### src/rtl/frame_pkg.sv
// Shared definitions for the frame arbiter slice: FSM state encoding,
// default frame geometry and counter-width helpers.
package frame_pkg;

    typedef enum logic [1:0] {
        IDLE   = 2'd0,
        ARB    = 2'd1,
        STREAM = 2'd2,
        DONE   = 2'd3
    } arb_state_t;

    localparam int ROW_DEF   = 1024;
    localparam int COL_DEF   = 1280;
    localparam int PIXEL_DEF = 24;

    // Counter width for a modulo-n counter; never narrower than one bit.
    function automatic int cnt_w(input int n);
        return (n > 1) ? $clog2(n) : 1;
    endfunction

    localparam int COL_W_DEF = cnt_w(COL_DEF);
    localparam int ROW_W_DEF = cnt_w(ROW_DEF);

endpackage

### src/rtl/frame_arbiter_if.sv
// Bus bundle between two pixel sources, the arbiter and the destination
// serializer. The master modport is the arbiter's view, slave the
// surrounding sources/serializer.
interface frame_arbiter_if
    import frame_pkg::*;
#(
    parameter int pixel = PIXEL_DEF
)();
    logic [1:0]       req;
    logic [pixel-1:0] src0_din;
    logic             src0_value;
    logic             src0_rd;
    logic [pixel-1:0] src1_din;
    logic             src1_value;
    logic             src1_rd;
    logic             dst_rd;
    logic [pixel-1:0] dst_din;
    logic             dst_value;
    logic [1:0]       grant;
    logic             sof;
    logic             eol;
    logic             eof;
    logic             err;

    modport master (
        input  req, src0_din, src0_value, src1_din, src1_value, dst_rd,
        output src0_rd, src1_rd, dst_din, dst_value, grant, sof, eol, eof, err
    );

    modport slave (
        output req, src0_din, src0_value, src1_din, src1_value, dst_rd,
        input  src0_rd, src1_rd, dst_din, dst_value, grant, sof, eol, eof, err
    );
endinterface

### src/rtl/frame_arbiter_rr_arb2.sv
// Two-requester round-robin picker. gnt is a combinational one-hot pick
// from the current requests; on a tie the source not served last wins.
// The last-served register is updated once per finished (or aborted) frame.
module rr_arb2 (
    input  logic       clk,
    input  logic       srst,
    input  logic [1:0] req,
    input  logic       upd_en,
    input  logic       upd_src,
    output logic [1:0] gnt
);
    // last_reg = index of the source served most recently; reset value 1
    // makes source 0 the preferred winner of the first tie.
    logic last_reg;

    // Remember which source owned the transmitter when its frame ends.
    always_ff @(posedge clk) begin
        if (srst) begin
            last_reg <= 1'b1;
        end else if (upd_en) begin
            last_reg <= upd_src;
        end
    end

    // Pick a winner: lone requester wins, tie goes to the other source.
    always_comb begin
        gnt = 2'b00;
        case (req)
            2'b01:   gnt = 2'b01;
            2'b10:   gnt = 2'b10;
            2'b11:   gnt = last_reg ? 2'b01 : 2'b10;
            default: gnt = 2'b00;
        endcase
    end
endmodule

### src/rtl/frame_arbiter.sv
// Frame-granular arbiter sharing one transmitter path between two pixel
// sources. A source owns the path for a whole ROW x COL frame; pixels are
// forwarded with one register stage and tagged with sof/eol/eof.
// Optional watchdog: define FRAME_ARB_TIMEOUT_EN to abort stalled frames
// (sets sticky err); without it err is constant 0.
module frame_arbiter
    import frame_pkg::*;
#(
    parameter int ROW   = ROW_DEF,
    parameter int COL   = COL_DEF,
    parameter int pixel = PIXEL_DEF
`ifdef FRAME_ARB_TIMEOUT_EN
    ,
    parameter int TIMEOUT = 4096
`endif
)(
    input  logic            clkin,
    input  logic            rst_n,   // active-high synchronous reset
    frame_arbiter_if.master bus
);
    localparam int COL_W = cnt_w(COL);
    localparam int ROW_W = cnt_w(ROW);
    localparam logic [COL_W-1:0] COL_LAST = COL_W'(COL - 1);
    localparam logic [ROW_W-1:0] ROW_LAST = ROW_W'(ROW - 1);

    arb_state_t       state_reg;
    arb_state_t       state_next;
    logic [1:0]       grant_reg;
    logic             owner_reg;
    logic [pixel-1:0] dst_din_reg;
    logic             dst_value_reg;
    logic             sof_reg;
    logic             eol_reg;
    logic             eof_reg;
    logic [COL_W-1:0] col_reg;
    logic [ROW_W-1:0] row_reg;

    logic [1:0]       pick;
    logic [1:0]       src_value;
    logic [1:0]       src_rd;
    logic [pixel-1:0] din_sel;
    logic             accept;
    logic             last_pix;
    logic             timeout_hit;

    assign src_value = {bus.src1_value, bus.src0_value};

    // grant_reg is non-zero only while streaming, so it alone gates the strobes.
    generate
        for (genvar gi = 0; gi < 2; gi++) begin : g_rd
            assign src_rd[gi] = bus.dst_rd & grant_reg[gi];
        end
    endgenerate

    assign bus.src0_rd = src_rd[0];
    assign bus.src1_rd = src_rd[1];

    assign din_sel  = owner_reg ? bus.src1_din : bus.src0_din;
    assign accept   = (state_reg == STREAM) && |(grant_reg & src_value);
    assign last_pix = (col_reg == COL_LAST) && (row_reg == ROW_LAST);

    rr_arb2 u_rr (
        .clk     (clkin),
        .srst    (rst_n),
        .req     (bus.req),
        .upd_en  (state_reg == DONE),
        .upd_src (owner_reg),
        .gnt     (pick)
    );

`ifdef FRAME_ARB_TIMEOUT_EN
    localparam int STALL_W = cnt_w(TIMEOUT + 1);
    logic [STALL_W-1:0] stall_reg;
    logic               err_reg;

    // Fires on the TIMEOUT-th consecutive streaming cycle without a pixel.
    assign timeout_hit = (state_reg == STREAM) && !accept &&
                         (stall_reg == STALL_W'(TIMEOUT - 1));

    // Watchdog: count idle streaming cycles, latch err on abort.
    always_ff @(posedge clkin) begin
        if (rst_n) begin
            stall_reg <= '0;
            err_reg   <= 1'b0;
        end else begin
            if ((state_reg == STREAM) && !accept) begin
                stall_reg <= stall_reg + STALL_W'(1);
            end else begin
                stall_reg <= '0;
            end
            if (timeout_hit) begin
                err_reg <= 1'b1;
            end
        end
    end

    assign bus.err = err_reg;
`else
    assign timeout_hit = 1'b0;
    assign bus.err     = 1'b0;
`endif

    // FSM state register.
    always_ff @(posedge clkin) begin
        if (rst_n) begin
            state_reg <= IDLE;
        end else begin
            state_reg <= state_next;
        end
    end

    // Next-state logic; ARB falls back to IDLE if requests vanished.
    always_comb begin
        state_next = state_reg;
        case (state_reg)
            IDLE:    if (bus.req != 2'b00) state_next = ARB;
            ARB:     state_next = (pick != 2'b00) ? STREAM : IDLE;
            STREAM:  if ((accept && last_pix) || timeout_hit) state_next = DONE;
            DONE:    state_next = IDLE;
            default: state_next = IDLE;
        endcase
    end

    // Grant, pixel pipeline stage, markers and frame position counters.
    always_ff @(posedge clkin) begin
        if (rst_n) begin
            grant_reg     <= 2'b00;
            owner_reg     <= 1'b0;
            dst_din_reg   <= '0;
            dst_value_reg <= 1'b0;
            sof_reg       <= 1'b0;
            eol_reg       <= 1'b0;
            eof_reg       <= 1'b0;
            col_reg       <= '0;
            row_reg       <= '0;
        end else begin
            dst_value_reg <= 1'b0;
            sof_reg       <= 1'b0;
            eol_reg       <= 1'b0;
            eof_reg       <= 1'b0;
            case (state_reg)
                ARB: begin
                    grant_reg <= pick;
                    owner_reg <= pick[1];
                end
                STREAM: begin
                    if (accept) begin
                        dst_din_reg   <= din_sel;
                        dst_value_reg <= 1'b1;
                        sof_reg       <= (row_reg == '0) && (col_reg == '0);
                        eol_reg       <= (col_reg == COL_LAST);
                        eof_reg       <= last_pix;
                        if (col_reg == COL_LAST) begin
                            col_reg <= '0;
                            row_reg <= last_pix ? '0 : row_reg + ROW_W'(1);
                        end else begin
                            col_reg <= col_reg + COL_W'(1);
                        end
                    end
                    // Release the path on the edge that ends the frame so
                    // grant and the strobes are already low in DONE.
                    if ((accept && last_pix) || timeout_hit) begin
                        grant_reg <= 2'b00;
                    end
                end
                DONE: begin
                    col_reg <= '0;
                    row_reg <= '0;
                end
                default: ;
            endcase
        end
    end

    assign bus.grant     = grant_reg;
    assign bus.dst_din   = dst_din_reg;
    assign bus.dst_value = dst_value_reg;
    assign bus.sof       = sof_reg;
    assign bus.eol       = eol_reg;
    assign bus.eof       = eof_reg;
endmodule
### src/flat_wrapper.sv
// flat-port wrapper written by rule: the top's interface ports become plain ports
module frame_arbiter_flat import frame_pkg::*;
#(
    parameter int ROW   = ROW_DEF,
    parameter int COL   = COL_DEF,
    parameter int pixel = PIXEL_DEF

)
  (clkin, rst_n, bus_req, bus_src0_din, bus_src0_value, bus_src1_din, bus_src1_value, bus_dst_rd, bus_src0_rd, bus_src1_rd, bus_dst_din, bus_dst_value, bus_grant, bus_sof, bus_eol, bus_eof, bus_err);
  frame_arbiter_if #(.pixel(pixel)) bus_i ();
  input  logic clkin;
  input  logic rst_n;
  input wire logic [$bits(bus_i.req)-1:0] bus_req;
  input wire logic [$bits(bus_i.src0_din)-1:0] bus_src0_din;
  input wire logic [$bits(bus_i.src0_value)-1:0] bus_src0_value;
  input wire logic [$bits(bus_i.src1_din)-1:0] bus_src1_din;
  input wire logic [$bits(bus_i.src1_value)-1:0] bus_src1_value;
  input wire logic [$bits(bus_i.dst_rd)-1:0] bus_dst_rd;
  output wire logic [$bits(bus_i.src0_rd)-1:0] bus_src0_rd;
  output wire logic [$bits(bus_i.src1_rd)-1:0] bus_src1_rd;
  output wire logic [$bits(bus_i.dst_din)-1:0] bus_dst_din;
  output wire logic [$bits(bus_i.dst_value)-1:0] bus_dst_value;
  output wire logic [$bits(bus_i.grant)-1:0] bus_grant;
  output wire logic [$bits(bus_i.sof)-1:0] bus_sof;
  output wire logic [$bits(bus_i.eol)-1:0] bus_eol;
  output wire logic [$bits(bus_i.eof)-1:0] bus_eof;
  output wire logic [$bits(bus_i.err)-1:0] bus_err;
  assign bus_i.req = bus_req;
  assign bus_i.src0_din = bus_src0_din;
  assign bus_i.src0_value = bus_src0_value;
  assign bus_i.src1_din = bus_src1_din;
  assign bus_i.src1_value = bus_src1_value;
  assign bus_i.dst_rd = bus_dst_rd;
  assign bus_src0_rd = bus_i.src0_rd;
  assign bus_src1_rd = bus_i.src1_rd;
  assign bus_dst_din = bus_i.dst_din;
  assign bus_dst_value = bus_i.dst_value;
  assign bus_grant = bus_i.grant;
  assign bus_sof = bus_i.sof;
  assign bus_eol = bus_i.eol;
  assign bus_eof = bus_i.eof;
  assign bus_err = bus_i.err;
  frame_arbiter #(.ROW(ROW), .COL(COL), .pixel(pixel)) u_core (.clkin(clkin), .rst_n(rst_n), .bus(bus_i));
endmodule
### config.mk
export PLATFORM = asap7
export DESIGN_NAME = frame_arbiter_flat
export DESIGN_NICKNAME = d
export VERILOG_FILES = /design/src/rtl/frame_pkg.sv /design/src/rtl/frame_arbiter_if.sv /design/src/rtl/frame_arbiter_rr_arb2.sv /design/src/rtl/frame_arbiter.sv /design/src/flat_wrapper.sv
export SDC_FILE = /design/constraint.sdc
export NUM_CORES = 1
export LEC_CHECK = 0
export BUFFER_PORTS_ARGS = -buffer_cell BUFx2_ASAP7_75t_R
export CELL_PAD_IN_SITES_DETAIL_PLACEMENT = 0
export CELL_PAD_IN_SITES_GLOBAL_PLACEMENT = 2
export CORE_MARGIN = 2
export CORE_UTILIZATION = 30
export CORNER = TC
export CTS_CLUSTER_DIAMETER = 50
export DETAILED_ROUTE_END_ITERATION = 12
export MAX_ROUTING_LAYER = M5
export PLACE_DENSITY = 0.86
export SLEW_MARGIN = 20
export SYNTH_ARGS = -nofsm -noshare
export SYNTH_HDL_FRONTEND = slang
export SYNTH_HIERARCHICAL = 1
export SYNTH_MINIMUM_KEEP_SIZE = 0
export SYNTH_SLANG_ARGS = --single-unit
### constraint.sdc
# times in ps, capacitances in fF
create_clock -name clkin -period 410 [get_ports clkin]
set_clock_uncertainty 10 [all_clocks]
set_input_delay 61.5 -clock clkin [delete_from_list [all_inputs] [get_ports clkin]]
set_output_delay 61.5 -clock clkin [all_outputs]
set_load 5 [all_outputs]
==> summary.txt <==
STA
  – Fin. Hold Viols: 0
  – Hold_ws: 17.7 ps
  – Fmax: 2.95 GHz
  – Slew Viols, Final: 0
  – Final period utilization: 82.7%
  – Fin crit period: 339 ps
  – Worst-Margin Slew: 179 ps
  – Max-Slew Margin vs Limit: 44.2%
  – RSZ-0062 raised after global routing: no
  – Final setup viols: 0
  – PnR worst setup slack: 71.0 ps
  – Setup Total Neg Slack: 0 ps

Setup path
  – Worst setup SP type: register
  – Worst Path Class, Setup: register to register
  – Worst endpoint required time: 458 ps
  – Worst Path Arrival: 387 ps
  – Crit. End Element: register
  – CP Max Fanout: 8

Power and ir drop
  – Psw: 79.9 µW
  – Leakage Power: 0.0471 µW
  – VDD IR max: 3020 µV
  – Switch share: 24.4%
  – Power Dens Cells: 6570 nW/µm²
  – Design internal power: 247 µW
  – Comb pwr share: 16.3%
  – Share of total power in the clock network: 33.7%
  – Share of power burned in registers: 49.9%

CTS
  – Clk buf depth: 2
  – CTS buffer count: 5
  – Worst-path clk slew: 30 ps
  – H-tree depth: 2
  – Setup Fix Bufs, Post-CTS: 0
  – Clock Latency Late Sink: 61 ps
  – Root Buffer: BUFx4
  – CTS tree: done
  – TritonCTS Sinks: 55

Synth
  – Post-synthesis xor/xnor area fraction: 1.16%
  – Simple-Gate Fraction of Synth Area: 25.1%
  – Post-Synthesis Cell Area: 41.4 µm²
  – Complex-gate fraction of the synthesized area: 25.4%
  – Net Count, Synth: 397
  – Unique masters post-synth: 26
  – #FFs+latches synth: 55
  – Syn Area/Cell: 0.121 µm²
  – Mapped Cells: 342
  – Area share of fa/ha/maj cells after synthesis: 0%
  – Sequential element share of the synthesized area: 38.7%
  – YS warnings: 34
  – Largest family of logic cells by synthesized area: compound AO/OA/AOI/OAI gates

Floorplanning
  – Floorplan row count: 42
  – Die ar.: 248 µm²
  – Core area: 132 µm²
  – Die height: 15.7 µm
  – I/O Pins: 88
  – Die Width: 15.7 µm
  – Initial Util: 31.3%

Route
  – Router iterations before antenna repair: 4
  – DRT Wirelength: 994 µm
  – Vias: 3277
  – Post-route ant nets: 0
  – Wire per inst: 1.98 µm
  – Iteration-0 DRC Markers: 138
  – DRC viols: 0
  – Vias per cell: 6.54

Flow run
  – # Max-Cap Violations: 0

Hold path
  – HP Class: primary input to register

Finish
  – Diode count: 0
  – Commonest non-fill, non-tap cell in the layout: BUFx2
  – Layout cell share with drive strength beyond 1: 46.3%
  – # nets final: 471
  – Commonest non-fill, non-tap cells in the layout: BUFx2, DFFHQNx1, INVx1
  – Number of flip-flops in the largest register: 24
  – Synth-to-Final Area Change: 20.4%
  – Final cell count without fillers: 501

GRT
  – Gr ovfl total: 0
  – Gr usage total: 6.38%
  – Pin count of the biggest net entering global routing: 37
  – First-pass GRT wire length: 1550 µm
  – Vias in the first global route: 3039

Placed design
  – Routability cong.: 0.583
  – Dpl ws: 80.4 ps
  – Post-placement cell count: 492
  – Hpwl dp: 761 µm
  – PortBufs: 86

Outcome
  – Outcome: finished clean
==> routing by layer <==
metal  vias to the layer above  wire, µm  global-route usage [%]
M1                        1325         -                       -
M2                        1713       379                    10.3
M3                         174       436                    9.04
M4                          65        87                    1.94
M5                           0        89                    2.86
M6                           0         0                       -
M7                           -         0                       -
==> final cells by class <==
cell class	instances	area (µm²)
clock buffers	8	1.22
fillers	681	82.4
inverters	46	2.01
multi-input cells	216	21.4
flip-flops and latches	55	16.0
well taps	84	2.45
tie cells	1	0.0437
repair buffers	91	6.69
==> Yosys cell counts (all sizes together) <==
| library cell | n | share of area [%] |
|---|---|---|
| OR5 | 1 | 0.28 |
| NAND2 | 6 | 1.3 |
| AND3 | 9 | 1.9 |
| DFFHQN | 55 | 39 |
| AO32 | 1 | 0.28 |
| OA31 | 1 | 0.53 |
| OA21 | 10 | 2.5 |
| TIELO | 1 | 0.11 |
| OAI21 | 13 | 3.7 |
| BUF | 24 | 4.7 |
| OR2 | 9 | 1.9 |
| OR4 | 8 | 2.0 |
| OR3 | 35 | 7.4 |
| AOI21 | 2 | 0.56 |
| AO21 | 32 | 6.8 |
| AOI22 | 1 | 0.35 |
| NOR2 | 4 | 0.85 |
| AND5 | 3 | 0.85 |
| AND4 | 6 | 1.5 |
| AO22 | 1 | 0.32 |
| XOR2 | 3 | 1.2 |
| INV | 46 | 4.9 |
| OA211 | 37 | 10 |
| AND2 | 34 | 7.2 |
==> power by group through the flow <==
stage                     sequential (µW)  clock (µW)  combinational (µW)
after floorplan                       170           0                41.0
after global placement                170           0                53.6
after detailed placement              171           0                53.8
after CTS                             163         113                54.0
after global routing                  164         118                56.6
final                                 163         110                53.4
==> what timing repair did <==
item	in CTS	in global routing
hold buffers	0	1
endpoints found under the hold margin	0	1
resized for setup	0	0
==> through the flow <==
step           cell area (µm²)  power [µW]  util [%]
6_report                  49.8         327      37.7
5_1_grt                   49.8         338      37.7
4_1_cts                   49.7         330      37.6
3_5_place_dp              48.5         224      36.7
3_3_place_gp              48.5         224      36.7
2_1_floorplan             41.4         211         -
==> final timing paths <==
check	depth (start not counted)	endpoint	startpoint	slack, ps
min	3	u_core/bus.eof	rst_n	18
max	5	u_core/bus.grant[0]	u_core/col_reg[0]	71
max reg2reg	5	u_core/bus.grant[0]	u_core/col_reg[0]	71
min reg2reg	1	u_core/col_reg[9]	u_core/col_reg[9]	54
==> worst max-delay path: stages (launching register included) <==
cell and delay, ps:
DFFHQNx1 79, OR4x1 59, OR4x1 57, OR5x1 66
OA211x2 46, OA21x2 18
==> logic make-up after synthesis <==
| group | Yosys count |
|---|---|
| other | 1 |
| buffers and inverters | 70 |
| and+or+nand+nor | 115 |
| AOI/OAI and AO/OA | 98 |
| DFF | 55 |
| xor gates and xnor gates | 3 |
Note: power is estimated with default switching activity, not from simulation.
